===== src/rtl/weight_fetch_sched_if.sv =====
// Bundle of all weight_fetch_sched control, host-write, output-stream and memory signals.
// The slave modport is the scheduler's view; master is the surrounding system.
interface weight_fetch_sched_if #(
    parameter int WIDTH = 64
);
    logic             start;
    logic [31:0]      base_addr;
    logic [15:0]      num_words;
    logic             busy;
    logic             done;

    logic             host_wr_req;
    logic [31:0]      host_wr_addr;
    logic [WIDTH-1:0] host_wr_data;
    logic             host_wr_gnt;

    logic             out_valid;
    logic [WIDTH-1:0] out_data;
    logic             out_last;
    logic             out_ready;

    logic             mem_write_en;
    logic [31:0]      mem_addr;
    logic [WIDTH-1:0] mem_data_in;
    logic [WIDTH-1:0] mem_data_out;

    modport slave (
        input  start, base_addr, num_words,
        input  host_wr_req, host_wr_addr, host_wr_data,
        input  out_ready, mem_data_out,
        output busy, done, host_wr_gnt,
        output out_valid, out_data, out_last,
        output mem_write_en, mem_addr, mem_data_in
    );

    modport master (
        output start, base_addr, num_words,
        output host_wr_req, host_wr_addr, host_wr_data,
        output out_ready, mem_data_out,
        input  busy, done, host_wr_gnt,
        input  out_valid, out_data, out_last,
        input  mem_write_en, mem_addr, mem_data_in
    );
endinterface


===== src/rtl/weight_fetch_sched.sv =====
// Burst weight fetcher: streams num_words memory words through a 2-entry FIFO, host writes take priority.
// Optional macro WFS_STALL_CNT_EN adds the stall_cnt output (cycles busy with a stalled valid word).
//
//   state | meaning
//   IDLE  | waiting for start
//   FETCH | issuing reads, one per unblocked cycle
//   DRAIN | all reads issued, waiting for the last word to transfer
//   DONE  | one-cycle completion, done=1
module weight_fetch_sched #(
    parameter int WIDTH  = 64,
    parameter int LENGTH = 4096
) (
    input  logic                clk,
    input  logic                rst,
    weight_fetch_sched_if.slave bus_if
`ifdef WFS_STALL_CNT_EN
    ,
    output logic [31:0]         stall_cnt
`endif
);

    localparam int AW = $clog2(LENGTH);

    localparam logic [1:0] S_IDLE  = 2'd0;
    localparam logic [1:0] S_FETCH = 2'd1;
    localparam logic [1:0] S_DRAIN = 2'd2;
    localparam logic [1:0] S_DONE  = 2'd3;

    logic [1:0]       state_q, state_d;
    logic [AW-1:0]    addr_q, addr_d;
    logic [15:0]      rd_rem_q, rd_rem_d;
    logic             infl_q, infl_last_q;

    logic [WIDTH-1:0] fifo_data_q [2];
    logic [1:0]       fifo_last_q;
    logic             rd_ptr_q, wr_ptr_q;
    logic [1:0]       cnt_q;

    logic             host_gnt;
    logic             start_acc;
    logic             out_valid;
    logic             pop;
    logic             push;
    logic             rd_issue;
    logic             rd_is_last;
    logic [2:0]       occ_after;
    logic             unused_base_hi;

    assign unused_base_hi = ^bus_if.base_addr[31:AW];

    assign host_gnt   = bus_if.host_wr_req & ~rst;
    assign start_acc  = (state_q == S_IDLE) & bus_if.start;
    assign out_valid  = (cnt_q != 2'd0);
    assign pop        = out_valid & bus_if.out_ready;
    assign push       = infl_q;
    assign rd_is_last = (rd_rem_q == 16'd1);

    // The word leaving the FIFO this cycle frees its slot, which keeps a full-rate stream going.
    assign occ_after = {1'b0, cnt_q} - {2'b00, pop} + {2'b00, infl_q};
    assign rd_issue  = (state_q == S_FETCH) & ~bus_if.host_wr_req & (occ_after < 3'd2);

    always_comb begin
        state_d  = state_q;
        addr_d   = addr_q;
        rd_rem_d = rd_rem_q;
        case (state_q)
            S_IDLE: begin
                if (bus_if.start) begin
                    if (bus_if.num_words != 16'd0) begin
                        state_d  = S_FETCH;
                        addr_d   = bus_if.base_addr[AW-1:0];
                        rd_rem_d = bus_if.num_words;
                    end else begin
                        state_d = S_DONE;
                    end
                end
            end
            S_FETCH: begin
                if (rd_issue) begin
                    addr_d   = addr_q + 1'b1;
                    rd_rem_d = rd_rem_q - 16'd1;
                    if (rd_is_last) begin
                        state_d = S_DRAIN;
                    end
                end
            end
            S_DRAIN: begin
                if (pop && fifo_last_q[rd_ptr_q]) begin
                    state_d = S_DONE;
                end
            end
            default: state_d = S_IDLE;
        endcase
    end

    always_ff @(posedge clk or posedge rst) begin
        if (rst) begin
            state_q  <= S_IDLE;
            addr_q   <= '0;
            rd_rem_q <= '0;
        end else begin
            state_q  <= state_d;
            addr_q   <= addr_d;
            rd_rem_q <= rd_rem_d;
        end
    end

    // Read data arrives one cycle after issue; the last-word tag travels with it.
    always_ff @(posedge clk or posedge rst) begin
        if (rst) begin
            infl_q      <= 1'b0;
            infl_last_q <= 1'b0;
        end else begin
            infl_q      <= rd_issue;
            infl_last_q <= rd_issue & rd_is_last;
        end
    end

    always_ff @(posedge clk or posedge rst) begin
        if (rst) begin
            for (int i = 0; i < 2; i++) begin
                fifo_data_q[i] <= '0;
            end
            fifo_last_q <= '0;
            rd_ptr_q    <= 1'b0;
            wr_ptr_q    <= 1'b0;
            cnt_q       <= '0;
        end else begin
            if (push) begin
                fifo_data_q[wr_ptr_q] <= bus_if.mem_data_out;
                fifo_last_q[wr_ptr_q] <= infl_last_q;
                wr_ptr_q              <= ~wr_ptr_q;
            end
            if (pop) begin
                rd_ptr_q <= ~rd_ptr_q;
            end
            cnt_q <= cnt_q + {1'b0, push} - {1'b0, pop};
        end
    end

    assign bus_if.busy         = (state_q == S_FETCH) | (state_q == S_DRAIN);
    assign bus_if.done         = (state_q == S_DONE);
    assign bus_if.host_wr_gnt  = host_gnt;
    assign bus_if.mem_write_en = host_gnt;
    assign bus_if.mem_data_in  = host_gnt ? bus_if.host_wr_data : '0;
    assign bus_if.mem_addr     = host_gnt ? bus_if.host_wr_addr :
                                 rd_issue ? 32'(addr_q)         : 32'd0;
    assign bus_if.out_valid    = out_valid;
    assign bus_if.out_data     = out_valid ? fifo_data_q[rd_ptr_q] : '0;
    assign bus_if.out_last     = out_valid & fifo_last_q[rd_ptr_q];

`ifdef WFS_STALL_CNT_EN
    always_ff @(posedge clk or posedge rst) begin
        if (rst) begin
            stall_cnt <= '0;
        end else if (start_acc) begin
            stall_cnt <= '0;
        end else if (bus_if.busy && out_valid && !bus_if.out_ready && (stall_cnt != '1)) begin
            stall_cnt <= stall_cnt + 32'd1;
        end
    end
`else
    logic unused_start_acc;
    assign unused_start_acc = start_acc;
`endif

endmodule


===== src/flat_wrapper.sv =====
// flat-port wrapper written by rule: the top's interface ports become plain ports
module weight_fetch_sched_flat 
#(
    parameter int WIDTH  = 64,
    parameter int LENGTH = 4096
)
  (clk, rst, bus_if_start, bus_if_base_addr, bus_if_num_words, bus_if_host_wr_req, bus_if_host_wr_addr, bus_if_host_wr_data, bus_if_out_ready, bus_if_mem_data_out, bus_if_busy, bus_if_done, bus_if_host_wr_gnt, bus_if_out_valid, bus_if_out_data, bus_if_out_last, bus_if_mem_write_en, bus_if_mem_addr, bus_if_mem_data_in);
  weight_fetch_sched_if #(.WIDTH(WIDTH)) bus_if_i ();
  input  logic clk;
  input  logic rst;
  input wire logic [$bits(bus_if_i.start)-1:0] bus_if_start;
  input wire logic [$bits(bus_if_i.base_addr)-1:0] bus_if_base_addr;
  input wire logic [$bits(bus_if_i.num_words)-1:0] bus_if_num_words;
  input wire logic [$bits(bus_if_i.host_wr_req)-1:0] bus_if_host_wr_req;
  input wire logic [$bits(bus_if_i.host_wr_addr)-1:0] bus_if_host_wr_addr;
  input wire logic [$bits(bus_if_i.host_wr_data)-1:0] bus_if_host_wr_data;
  input wire logic [$bits(bus_if_i.out_ready)-1:0] bus_if_out_ready;
  input wire logic [$bits(bus_if_i.mem_data_out)-1:0] bus_if_mem_data_out;
  output wire logic [$bits(bus_if_i.busy)-1:0] bus_if_busy;
  output wire logic [$bits(bus_if_i.done)-1:0] bus_if_done;
  output wire logic [$bits(bus_if_i.host_wr_gnt)-1:0] bus_if_host_wr_gnt;
  output wire logic [$bits(bus_if_i.out_valid)-1:0] bus_if_out_valid;
  output wire logic [$bits(bus_if_i.out_data)-1:0] bus_if_out_data;
  output wire logic [$bits(bus_if_i.out_last)-1:0] bus_if_out_last;
  output wire logic [$bits(bus_if_i.mem_write_en)-1:0] bus_if_mem_write_en;
  output wire logic [$bits(bus_if_i.mem_addr)-1:0] bus_if_mem_addr;
  output wire logic [$bits(bus_if_i.mem_data_in)-1:0] bus_if_mem_data_in;
  assign bus_if_i.start = bus_if_start;
  assign bus_if_i.base_addr = bus_if_base_addr;
  assign bus_if_i.num_words = bus_if_num_words;
  assign bus_if_i.host_wr_req = bus_if_host_wr_req;
  assign bus_if_i.host_wr_addr = bus_if_host_wr_addr;
  assign bus_if_i.host_wr_data = bus_if_host_wr_data;
  assign bus_if_i.out_ready = bus_if_out_ready;
  assign bus_if_i.mem_data_out = bus_if_mem_data_out;
  assign bus_if_busy = bus_if_i.busy;
  assign bus_if_done = bus_if_i.done;
  assign bus_if_host_wr_gnt = bus_if_i.host_wr_gnt;
  assign bus_if_out_valid = bus_if_i.out_valid;
  assign bus_if_out_data = bus_if_i.out_data;
  assign bus_if_out_last = bus_if_i.out_last;
  assign bus_if_mem_write_en = bus_if_i.mem_write_en;
  assign bus_if_mem_addr = bus_if_i.mem_addr;
  assign bus_if_mem_data_in = bus_if_i.mem_data_in;
  weight_fetch_sched #(.WIDTH(WIDTH), .LENGTH(LENGTH)) u_core (.clk(clk), .rst(rst), .bus_if(bus_if_i));
endmodule

===== config.mk =====
export PLATFORM = asap7
export DESIGN_NAME = weight_fetch_sched_flat
export DESIGN_NICKNAME = d
export VERILOG_FILES = /design/src/rtl/weight_fetch_sched_if.sv /design/src/rtl/weight_fetch_sched.sv /design/src/flat_wrapper.sv
export SDC_FILE = /design/constraint.sdc
export NUM_CORES = 1
export LEC_CHECK = 0
export ABC_CLOCK_PERIOD_IN_PS = 2670
export BUFFER_PORTS_ARGS = -buffer_cell BUFx2_ASAP7_75t_R
export CAP_MARGIN = 20
export CORE_ASPECT_RATIO = 2
export CORE_MARGIN = 0.75
export CORE_UTILIZATION = 49
export CORNER = WC
export DETAILED_ROUTE_END_ITERATION = 8
export GPL_ROUTABILITY_DRIVEN = 0
export PLACE_DENSITY = 0.88
export SLEW_MARGIN = 20
export SYNTH_ARGS = -nofsm -noshare
export SYNTH_HDL_FRONTEND = slang
export SYNTH_SLANG_ARGS = --single-unit

===== constraint.sdc =====
# times in ps, capacitances in fF
create_clock -name clk -period 2670 [get_ports clk]
set_input_delay 534 -clock clk [delete_from_list [all_inputs] [get_ports clk]]
set_output_delay 534 -clock clk [all_outputs]
set_load 1 [all_outputs]

======== Yosys cells after proc, flatten, opt, wreduce, memory -nomap -nowiden ========
Index checks and enable logic that the tools add are counted.
Widths: inputs -> output; s select.
operators by class
  muxes and demuxes ....................... 29
  reductions and logical operators ........ 9
  add/sub/neg operators ................... 6
  bitwise operators ....................... 13
  eq/ne operators ......................... 9
  magnitude comparators ................... 7
operators with widths
  kind                   number
  $mux 64                6
  $bwmux 128             1
  $demux 64 s1           1
  $mux 12                4
  $mux 16                3
  $mux 32                1
  $pmux 16 s2            1
  $pmux 12 s2            1
  $eq 16x1->1 const B    1
  $reduce_bool 16->1     1
  $sub 16x1->16 const B  1
  $add 12x1->12 const B  1
  $mux 2                 5
  $reduce_and 4->1       2
  $and 1x1->1            6
  $ne 2x1->1 const B     3
  $pmux 2 s3             1
  $eq 2x2->1 const B     2
  $ge 2x2->1 const B     2
  $lt 1x2->1 const B     2
  $ne 2x2->1 const B     2
  $not 1->1              4
  $not 1->2              2
  $reduce_bool 2->1      2
  other kinds (14)       18
storage, ports and cells
  register bits ........................... 166
  output and inout bits ................... 166
  input port bits ......................... 213

======== Longest topological paths before layout ========
Gate-level depths: netlist (run 1).
  word-level depth ........................ 8
  gate-level depth with buffers ........... 8

======== Least setup slack after synthesis (run 1) ========
OpenSTA, ideal clock, no wires.
  path kind ............................... input to output
  from .................................... in rst
  to ...................................... out bus_if_mem_data_in[54]
  stages .................................. 4
  arrival ................................. 1163.8 ps
  setup slack ............................. 972.2 ps
  cell sequence ........................... INVx1 -> BUFx2 -> BUFx2 -> AND3x1
on the way
  longest elaborated chain between the ends .. 3
RTL lines
  what                line                       RTL
  start: declaration  flat_wrapper.sv:10         input logic rst;
  $not 1->1           weight_fetch_sched.sv:51   assign host_gnt = bus_if.host_wr_req & ~rst;
  $and 1x1->1         weight_fetch_sched.sv:51
  $mux 64             weight_fetch_sched.sv:145  assign bus_if.mem_data_in = host_gnt ? bus_if.host_wr_data : '0;
  end: declaration    flat_wrapper.sv:27         output wire logic [$bits(bus_if_i.mem_data_in)-1:0] bus_if_mem_data_in;
Every way passes these cells.

======== Worst setup path after layout (run 1) ========
  from .................................... in bus_if_host_wr_req
  to ...................................... out bus_if_mem_data_in[62]
on the way
  longest elaborated chain between the ends .. 2
RTL lines
  what                line                       RTL
  start: declaration  flat_wrapper.sv:14         input wire logic [$bits(bus_if_i.host_wr_req)-1:0] bus_if_host_wr_req;
  $and 1x1->1         weight_fetch_sched.sv:51
  $mux 64             weight_fetch_sched.sv:145
Every way passes these cells.

==> key figures, run 1 <==
Drt
  – DR WL M3: 1.76 mm
  – Remaining DRCs: 0
  – M4 wire length: 563 um
  – Via count: 11809
  – Vias per Instance: 6.96
  – Drt total wl: 3.69 mm
  – Drt first pass iters: 4
  – Per-cell routed wire length: 2.17 um
  – Post-DRT Antenna Nets: 0
  – M2 Wirelength: 1.16 mm
  – First-iteration detailed-routing DRC count: 313

Worst hold path
  – Hold path startpoint: u_core.rd_rem_q[12]
  – HP Class: reg2reg
  – Hold depth: 1
  – Hold path endpoint: u_core.rd_rem_q[12]

Timing
  – Clk_skew: 15.6 ps
  – Fmax: 0.706 GHz
  – Final setup fails: 0
  – Measured slew at the worst slew-check pin: 266 ps
  – Period utilisation layout: 53.1%
  – Fin Setup TNS: 0 ps
  – Hold_ws: 84.7 ps
  – Slew Viols, Final: 0
  – Final-report hold violation count: 0
  – Max_slew headroom: 16.9%
  – Min Clock Period, post-route: 1417 ps
  – RSZ-0062 raised after global routing: no

Power and ir drop
  – Share of power burned in registers: 33.6%
  – Pwr Total: 368 uW
  – Switching Fraction: 35.6%
  – Cell Pwr Density: 1990 nW/um2
  – Worst IR Drop VDD: 0.626 mV
  – Combinational power share: 47.9%
  – Clock power frac: 18.4%
  – Leakage: 1840 nW
  – Sw power: 131 uW
  – Int Power: 235 uW

Placement
  – Hpwl dp: 2.70 mm
  – I/O Buffers: 358

Synthesis
  – Cells after Synth: 1107
  – Ys Warns: 1
  – Ys flop type: DFFASRHQNx1
  – Post-synth ARST share: 100%
  – Synth unique cells: 32
  – Post-synthesis sequential area ratio: 43.0%
  – Cell Area, Synth: 146 um2
  – Syn avg cell area: 0.132 um2
  – Yosys reg bits: 166

Cells and area
  – Most frequent cells in the layout: 363 x BUFx2, 207 x NAND2x1, 166 x DFFASRHQNx1, 166 x TIEHIx1, 140 x OA21x2
  – Layout Nets: 1717
  – Synth-to-Final Area Change: 26.2%
  – Util after Layout: 62.3%
  – Fill cell count: 1351
  – Register area: 62.9 um2
  – Fraction of layout cells with a size suffix above 1: 43.4%
  – Commonest non-fill, non-tap cell in the layout: BUFx2
  – Ant diodes: 0
  – Area occupied by multi-input gates: 67.0 um2

Critical path
  – Slowest stage cell, crit path: BUFx2
  – Critical path's largest stage delay: 146 ps
  – Cell chain of the critical path: BUFx3, BUFx2, AND3x1, BUFx2
  – CP startpoint kind: input port
  – CP Data Arrival Time: 883 ps
  – Worst reg2reg path depth: 7
  – WP buf/inv: 3
  – Crit Path Class: in2out
  – Cell mode on critical path: BUFx2
  – Cell family with most CP delay: buffers and inverters
  – Flop2flop setup slack: 1904 ps
  – Crit-path max FO: 45
  – R2r startpoint: u_core.state_q[0]
  – FF-to-FF End: u_core.rd_rem_q[9]
  – CP required: 2136 ps
  – Crit path capture type: output pin

CTS
  – Root buf cell: BUFx8
  – CTS Sinks: 166
  – Setup Fix Bufs, Post-CTS: 0
  – CTS tree: done
  – CTS clk-pin slew, worst paths: 22 ps
  – Clock Path Buffers: 2
  – Inserted Clock Buffers: 17
  – Number of hold buffers added after cts: 0
  – Post-CTS Resized: 0
  – H-Tree Depth: 4
  – Worst skew pair latency: 120 ps

Die
  – Die ar.: 356 um2
  – Std-Cell Rows: 90
  – I/O pins: 379
  – Initial Util: 49.3%
  – Die Height: 25.9 um
  – Die span in x: 13.7 um
  – Core area: 297 um2

Global route
  – Global-route wire length before repair: 5.71 mm
  – All-layer global routing usage: 12.5%
  – Largest net degree at the start of global routing: 91
  – Vias in the first global route: 11072
  – Congestion Overflow GR: 0

Outcome
  – Outcome: complete, no violations

Run
  – Number of max-cap violations: 0
[kinds of logic (layout without fill, tap and decap cells)]
| logic type | after synthesis | in the layout | share of synthesized area [%] |
|---|---|---|---|
| buffers and inverters | 260 | 505 | 11.2 |
| other | 1 | 166 | 0.0299 |
| XOR/XNOR | 5 | 5 | 0.548 |
| AND/OR/NAND/NOR | 368 | 368 | 22.4 |
| flip-flops | 166 | 166 | 43.0 |
| AO/OA/AOI/OAI | 307 | 307 | 22.9 |
[cell type report]
cell class	instances	area share, %
flip-flops and latches	166	34.1
clock inverters	15	1.94
multi-input cells	680	36.3
repair buffers	379	15.8
tie cells	166	3.93
well taps	180	2.84
inverters	94	2.25
clock buffers	17	2.87
[how the worst max path moves through the flow]
stage	start	end	slack [ps]	cells past startpoint
after floorplan	rst	bus_if_mem_data_in[54]	972	4
after global placement	bus_if_host_wr_req	bus_if_mem_data_in[60]	1276	4
after detailed placement	bus_if_host_wr_req	bus_if_mem_data_in[56]	1266	4
after CTS	bus_if_host_wr_req	bus_if_mem_data_in[56]	1267	4
after global routing	bus_if_host_wr_req	bus_if_mem_data_in[56]	1247	4
final	bus_if_host_wr_req	bus_if_mem_data_in[62]	1253	4
[registers in the layout (all words and copies together) (netlist names)]
| register | cells |
|---|---|
| u_core.state_q | 2 |
| u_core.wr_ptr_q | 1 |
| u_core.infl_q | 1 |
| u_core.addr_q | 12 |
| u_core.cnt_q | 2 |
| u_core.infl_last_q | 1 |
| u_core.fifo_last_q | 2 |
| u_core.rd_ptr_q | 1 |
| u_core.rd_rem_q | 16 |
| u_core.fifo_data_q | 128 |
[power groups by stage]
stage               combinational (mW)  sequential [mW]  clock [mW]
detailed placement               0.171            0.124           0
global route                     0.184            0.125      0.0704
finish                           0.176            0.124      0.0677
global placement                 0.169            0.123           0
CTS                              0.172            0.123      0.0683
floorplan                        0.153            0.122           0
[worst register-to-register path, stage by stage, from the launching register on]
cell         delay [ps]
DFFASRHQNx1          80
BUFx2                96
INVx1                33
BUFx2                71
AND3x1               89
OA221x2             153
NAND2x2             132
OA22x2               78
[routing by layer]
layer	vias up	global-route usage, %	share of wire [%]
M3	1102	24.3	48
M4	192	5.47	15
M7	-	0	0
M5	0	4.92	5.4
M6	0	0	0
M2	6221	26.8	32
M1	4294	-	-
[through the flow]
| stage | worst slack, ps | area [um2] | std cells |
|---|---|---|---|
| finish | 1253 | 185 | 1697 |
| global route | 1247 | 185 | 1697 |
| CTS | 1267 | 183 | 1691 |
| detailed placement | 1266 | 174 | 1659 |
| global placement | 1276 | 174 | 1659 |
| floorplan | 972 | 154 | 1272 |
[Yosys cell counts (2+ instances only)]
cell	n	share of area, %
NOR2x1	6	0.36
BUFx2	161	8.0
AND4x1	4	0.28
DFFASRHQNx1	166	43
XNOR2x2	4	0.44
AND5x1	6	0.48
OR5x1	2	0.16
INVx1	94	2.8
AND2x2	15	0.90
AOI21x1	16	1.3
OA211x2	74	5.9
AO32x1	15	1.2
OAI21x1	2	0.16
BUFx3	4	0.24
AOI22x1	3	0.30
OR4x1	8	0.56
OR2x2	6	0.36
OA21x2	140	9.8
OA22x2	3	0.30
NAND2x1	207	12
OR3x1	6	0.36
OAI22x1	13	1.3
AO21x1	38	2.3
AND3x1	106	6.3
Note: power is estimated with default switching activity, not from simulation.
==> inputs of run 2 (changes only) <==
--- a/config.mk
+++ b/config.mk
@@ -5,16 +5,17 @@
 export SDC_FILE = /design/constraint.sdc
 export NUM_CORES = 1
 export LEC_CHECK = 0
-export ABC_CLOCK_PERIOD_IN_PS = 2670
+export ABC_AREA = 1
+export ABC_CLOCK_PERIOD_IN_PS = 1260
 export BUFFER_PORTS_ARGS = -buffer_cell BUFx2_ASAP7_75t_R
 export CAP_MARGIN = 20
 export CORE_ASPECT_RATIO = 2
 export CORE_MARGIN = 0.75
-export CORE_UTILIZATION = 49
+export CORE_UTILIZATION = 48
 export CORNER = WC
 export DETAILED_ROUTE_END_ITERATION = 8
 export GPL_ROUTABILITY_DRIVEN = 0
-export PLACE_DENSITY = 0.88
+export PLACE_DENSITY = 0.89
 export SLEW_MARGIN = 20
 export SYNTH_ARGS = -nofsm -noshare
 export SYNTH_HDL_FRONTEND = slang
==> constraint.sdc (replaced) <==
# times in ps, capacitances in fF
create_clock -name clk -period 1260 [get_ports clk]
set_input_delay 252 -clock clk [delete_from_list [all_inputs] [get_ports clk]]
set_output_delay 252 -clock clk [all_outputs]
set_load 1 [all_outputs]
==> key figures, run 2 <==
CTS
  – Worst skew pair latency: 116 ps
  – Inserted Clock Buffers: 17
  – H-Tree Depth: 4
  – Post-CTS Resized: 0
  – Root buf cell: BUFx8
  – CTS tree: done
  – CTS clk-pin slew, worst paths: 20 ps
  – Number of hold buffers added after cts: 0
  – Clock Path Buffers: 2
  – Setup Fix Bufs, Post-CTS: 0
  – CTS Sinks: 166

Critical path
  – Crit-path max FO: 35
  – FF-to-FF End: u_core.rd_rem_q[4]
  – Crit path capture type: output pin
  – CP startpoint kind: flop
  – CP required: 1008 ps
  – Slowest stage cell, crit path: DFFASRHQNx1
  – Crit Path Class: reg2out
  – CP Depth: 6
  – Flop2flop setup slack: 504 ps
  – CP Data Arrival Time: 676 ps
  – Cell family with most CP delay: simple AND/OR/NAND/NOR gates
  – Worst reg2reg path depth: 8
  – Critical path's largest stage delay: 147 ps
  – R2r startpoint: u_core.cnt_q[0]
  – Cell chain of the critical path: NAND2x2, AND3x2, OAI21x1, AOI21x1, AO32x1, BUFx2
  – WP buf/inv: 1

Cells and area
  – Synth-to-Final Area Change: 25.5%
  – Fraction of layout cells with a size suffix above 1: 37.2%
  – Most flops, register: u_core.fifo_data_q
  – Commonest non-fill, non-tap cell in the layout: BUFx2
  – Post-Layout Cell Count: 1757
  – Max reg flops: 128
  – Post-route design area: 189 um2
  – Largest regs: u_core.fifo_data_q x128, u_core.rd_rem_q x16, u_core.addr_q x12
  – Layout Nets: 1773
  – Ant diodes: 0
  – Most frequent cells in the layout: 367 x BUFx2, 166 x DFFASRHQNx1, 166 x TIEHIx1

Timing
  – Slew Viols, Final: 0
  – Measured slew at the worst slew-check pin: 226 ps
  – Fmax: 1.08 GHz
  – Max_slew headroom: 29.5%
  – Final setup fails: 0
  – Clk_skew: 9.12 ps
  – Period utilisation layout: 73.7%
  – Final-report hold violation count: 0
  – Fin Setup TNS: 0 ps
  – RSZ-0062 raised after global routing: no
  – Min Clock Period, post-route: 928 ps

Synthesis
  – Dominant cell type by area after synthesis: DFFASRHQNx1
  – Synth top cells by count: 166 x DFFASRHQNx1, 156 x BUFx2, 151 x NAND2x1, 113 x INVx1, 99 x NOR2x1
  – Synth top area cells: DFFASRHQNx1 42%, NAND2x1 8.8%, BUFx2 7.5%, NOR2x1 5.7%, OAI21x1 5.3%
  – Ys Warns: 1
  – Cells after Synth: 1156
  – Synth unique cells: 34
  – Post-synthesis sequential area ratio: 41.7%
  – Proportion of netlist area held by the largest area contributor: 41.7%
  – Ys flop type: DFFASRHQNx1
  – Cell Area, Synth: 151 um2
  – Syn avg cell area: 0.130 um2
  – Post-synth ARST share: 100%
  – Cell with the most instances after synthesis: DFFASRHQNx1
  – Yosys reg bits: 166

Worst hold path
  – Hold depth: 1
  – Hold path startpoint: u_core.fifo_last_q[1]
  – Hold path endpoint: u_core.fifo_last_q[1]
  – HP Class: reg2reg

Global route
  – Vias in the first global route: 11252
  – Grt M3 use: 23.5%
  – Congestion Overflow GR: 0
  – Busiest layer in global routing: M3
  – Largest net degree at the start of global routing: 83
  – All-layer global routing usage: 11.2%
  – Global-route wire length before repair: 5.41 mm
  – GR Layer Usage M2: 22.1%
  – Grt M4 use: 4.28%

Outcome
  – Outcome: complete, no violations

Power and ir drop
  – Cell Pwr Density: 4320 nW/um2
  – Leakage: 1860 nW
  – Worst IR Drop VDD: 1.50 mV
  – Pwr Total: 817 uW

Die
  – Initial Util: 48.6%
  – Core area: 310 um2
  – I/O pins: 379
  – Die Height: 26.6 um
  – Die ar.: 373 um2
  – Die span in x: 14.0 um
  – Std-Cell Rows: 92

Drt
  – Drt total wl: 3.42 mm
  – Post-DRT Antenna Nets: 0
  – Vias per Instance: 6.61
  – Drt first pass iters: 4
  – Remaining DRCs: 0
  – First-iteration detailed-routing DRC count: 300
  – Per-cell routed wire length: 1.95 um
  – Via count: 11618

Placement
  – Hpwl dp: 2.51 mm
  – Area after DPL: 179 um2
  – I/O Buffers: 358
  – Placed instance count: 1720

Run
  – Number of max-cap violations: 0
## run 2: layout make-up
cell class                 count  area [um2]
fill                        1406         121
multi-input combinational    710        70.1
tap                          184        5.37
timing repair buffer         384        30.0
inverter                     115        5.12
tie                          166        7.26
clock buffer                  18        5.38
sequential                   166        62.9
clock inverter                14        3.05
## run 2: metrics by stage
stage / util (%) / worst slack [ps] / hold WS [ps]
2_1_floorplan: - / 106 / 78.6
3_3_place_gp: 57.6 / 361 / 82.6
3_5_place_dp: 57.9 / 356 / 83.3
4_1_cts: 60.6 / 336 / 83.2
5_1_grt: 61.0 / 301 / 86.3
6_report: 61.0 / 332 / 82.3
## run 2: cell families after synthesis
kind of cell	after synthesis	share of synthesized area, %
other	1	0.0290
buffers and inverters	279	11.8
AOI/OAI and AO/OA	326	23.1
and+or+nand+nor	370	21.9
DFF	166	41.7
xor gates and xnor gates	14	1.49
## run 2: power breakdown
group	total, mW	internal (mW)	switching, mW
Clock	0.141	0.0794	0.0614
Combinational	0.414	0.215	0.198
Sequential	0.262	0.208	0.0532
## run 2: metal layers
| layer | vias up | wire length [um] |
|---|---|---|
| M5 | 0 | 222 |
| M4 | 210 | 427 |
| M2 | 6136 | 1020 |
| M3 | 897 | 1750 |
| M1 | 4375 | - |
| M7 | - | 0 |
| M6 | 0 | 0 |
## run 2: how the worst max path moves through the flow
stage | endpoint | slack [ps] | from
finish | bus_if_mem_addr[5] | 332 | u_core.cnt_q[0]
CTS | bus_if_mem_addr[5] | 336 | u_core.cnt_q[0]
global placement | bus_if_mem_addr[4] | 361 | bus_if_host_wr_req
detailed placement | bus_if_mem_addr[5] | 356 | bus_if_host_wr_req
global route | bus_if_mem_addr[5] | 301 | u_core.cnt_q[0]
floorplan | bus_if_mem_data_in[54] | 106 | rst
==> inputs of run 3 (changes only) <==
--- a/config.mk
+++ b/config.mk
@@ -5,17 +5,17 @@
 export SDC_FILE = /design/constraint.sdc
 export NUM_CORES = 1
 export LEC_CHECK = 0
-export ABC_AREA = 1
-export ABC_CLOCK_PERIOD_IN_PS = 1260
+export ABC_AREA = 0
+export ABC_CLOCK_PERIOD_IN_PS = 900
 export BUFFER_PORTS_ARGS = -buffer_cell BUFx2_ASAP7_75t_R
 export CAP_MARGIN = 20
 export CORE_ASPECT_RATIO = 2
 export CORE_MARGIN = 0.75
-export CORE_UTILIZATION = 48
+export CORE_UTILIZATION = 49
 export CORNER = WC
 export DETAILED_ROUTE_END_ITERATION = 8
 export GPL_ROUTABILITY_DRIVEN = 0
-export PLACE_DENSITY = 0.89
+export PLACE_DENSITY = 0.88
 export SLEW_MARGIN = 20
 export SYNTH_ARGS = -nofsm -noshare
 export SYNTH_HDL_FRONTEND = slang
==> constraint.sdc (replaced) <==
# times in ps, capacitances in fF
create_clock -name clk -period 900 [get_ports clk]
set_input_delay 180 -clock clk [delete_from_list [all_inputs] [get_ports clk]]
set_output_delay 180 -clock clk [all_outputs]
set_load 1 [all_outputs]
==> key figures, run 3 (synthesized netlist as in run 1, its figures left out) <==
Outcome
  – Outcome: complete, no violations

Cells and area
  – Max reg flops: 128
  – Layout Nets: 1717
  – Fraction of layout cells with a size suffix above 1: 43.4%
  – Most frequent cells in the layout: 363 x BUFx2, 207 x NAND2x1, 166 x DFFASRHQNx1, 166 x TIEHIx1, 140 x OA21x2
  – Most flops, register: u_core.fifo_data_q
  – Ant diodes: 0
  – Commonest non-fill, non-tap cell in the layout: BUFx2
  – Synth-to-Final Area Change: 26.3%
  – Largest regs: u_core.fifo_data_q x128, u_core.rd_rem_q x16, u_core.addr_q x12
  – Post-Layout Cell Count: 1697

Drt
  – Drt first pass iters: 4
  – First-iteration detailed-routing DRC count: 320
  – Vias per Instance: 7.00
  – Per-cell routed wire length: 2.19 um
  – Post-DRT Antenna Nets: 0
  – Remaining DRCs: 0
  – Drt total wl: 3.72 mm
  – Via count: 11887

Critical path
  – Crit-path max FO: 78
  – Crit Path Class: reg2out
  – Crit path capture type: output pin
  – CP Launch Point: u_core.rd_ptr_q
  – CP startpoint kind: flop
  – CP Data Arrival Time: 557 ps
  – CP required: 720 ps
  – R2r startpoint: u_core.state_q[1]

Placement
  – Placed instance count: 1661
  – I/O Buffers: 358
  – Hpwl dp: 2.70 mm

Timing
  – Fmax: 1.36 GHz
  – Max_slew headroom: 18.2%
  – Clk_skew: 8.73 ps
  – Final setup fails: 0
  – Period utilisation layout: 81.9%
  – RSZ-0062 raised after global routing: no
  – Slew Viols, Final: 0
  – Fin Setup TNS: 0 ps
  – Final-report hold violation count: 0
  – Measured slew at the worst slew-check pin: 262 ps
  – Min Clock Period, post-route: 737 ps

Power and ir drop
  – Worst IR Drop VDD: 2.18 mV
  – Leakage: 1830 nW
  – Cell Pwr Density: 5850 nW/um2

Global route
  – Global-route wire length before repair: 5.76 mm
  – Largest net degree at the start of global routing: 81
  – Vias in the first global route: 10944
  – All-layer global routing usage: 12.6%
  – Congestion Overflow GR: 0

CTS
  – CTS clk-pin slew, worst paths: 22 ps
  – Inserted Clock Buffers: 17
  – Post-CTS Resized: 0
  – Setup Fix Bufs, Post-CTS: 0
  – Worst skew pair latency: 114 ps
  – CTS Sinks: 166
  – Number of hold buffers added after cts: 0
  – Root buf cell: BUFx8
  – Clock Path Buffers: 2
  – CTS tree: done
  – H-Tree Depth: 4

Die
  – Die span in x: 13.7 um
  – I/O pins: 379
  – Core area: 297 um2
  – Initial Util: 49.3%
  – Die ar.: 356 um2
  – Die Height: 25.9 um
  – Std-Cell Rows: 90

Worst hold path
  – Hold path startpoint: u_core.addr_q[11]
  – HP Class: reg2reg

Run
  – Number of max-cap violations: 0
==> run 3: per-layer routing <==
layer	vias to the layer above	routed length, um	global-route usage, %
M7	-	0	0
M5	0	160	4.26
M3	1142	1810	25.2
M2	6277	1140	26.0
M1	4294	-	-
M4	174	603	6.43
M6	0	0	0
==> run 3: metrics by stage <==
stage | cell area (um2) | power [mW] | utilization, % | setup slack [ps] | hold slack [ps]
4_1_cts | 184 | 1.07 | 61.9 | 178 | 84.2
6_report | 185 | 1.08 | 62.3 | 163 | 86.2
3_3_place_gp | 174 | 0.863 | 58.8 | 200 | 83.0
3_5_place_dp | 174 | 0.872 | 58.8 | 195 | 84.0
5_1_grt | 185 | 1.12 | 62.3 | 150 | 86.7
2_1_floorplan | 154 | 0.812 | - | 69.8 | 79.2
==> run 3: path summary, 6_finish.rpt <==
path	endpoint	cells after the start	slack, ps
worst max-delay path	bus_if_out_data[19]	4	163
worst min-delay path	u_core.addr_q[11]	1	86
worst max register to register	u_core.rd_rem_q[8]	6	292
worst min register to register	u_core.addr_q[11]	1	86
max in group asynchronous	u_core.fifo_data_q[121]	5	560
min in group asynchronous	u_core.fifo_data_q[9]	2	112
==> run 3: final cells by class <==
type | count | area, um2
clock buffers | 17 | 5.31
clock inverters | 15 | 3.98
repair buffers | 379 | 28.9
fillers | 1404 | 112
inverters | 94 | 4.16
multi-input cells | 680 | 67.0
tie cells | 166 | 7.26
flip-flops and latches | 166 | 62.9
well taps | 180 | 5.25
==> run 3: worst max-delay path, cell delays in order (launching register included) <==
cell	delay, ps
DFFASRHQNx1	137
BUFx5	127
NAND2x1	28
OA211x2	67
BUFx2	34
==> run 3: power breakdown <==
part,switching [mW],leakage [nW],internal [mW]
combinational,0.228,1230,0.283
clock,0.0890,153,0.111
sequential,0.0717,438,0.295
total,0.388,1830,0.690
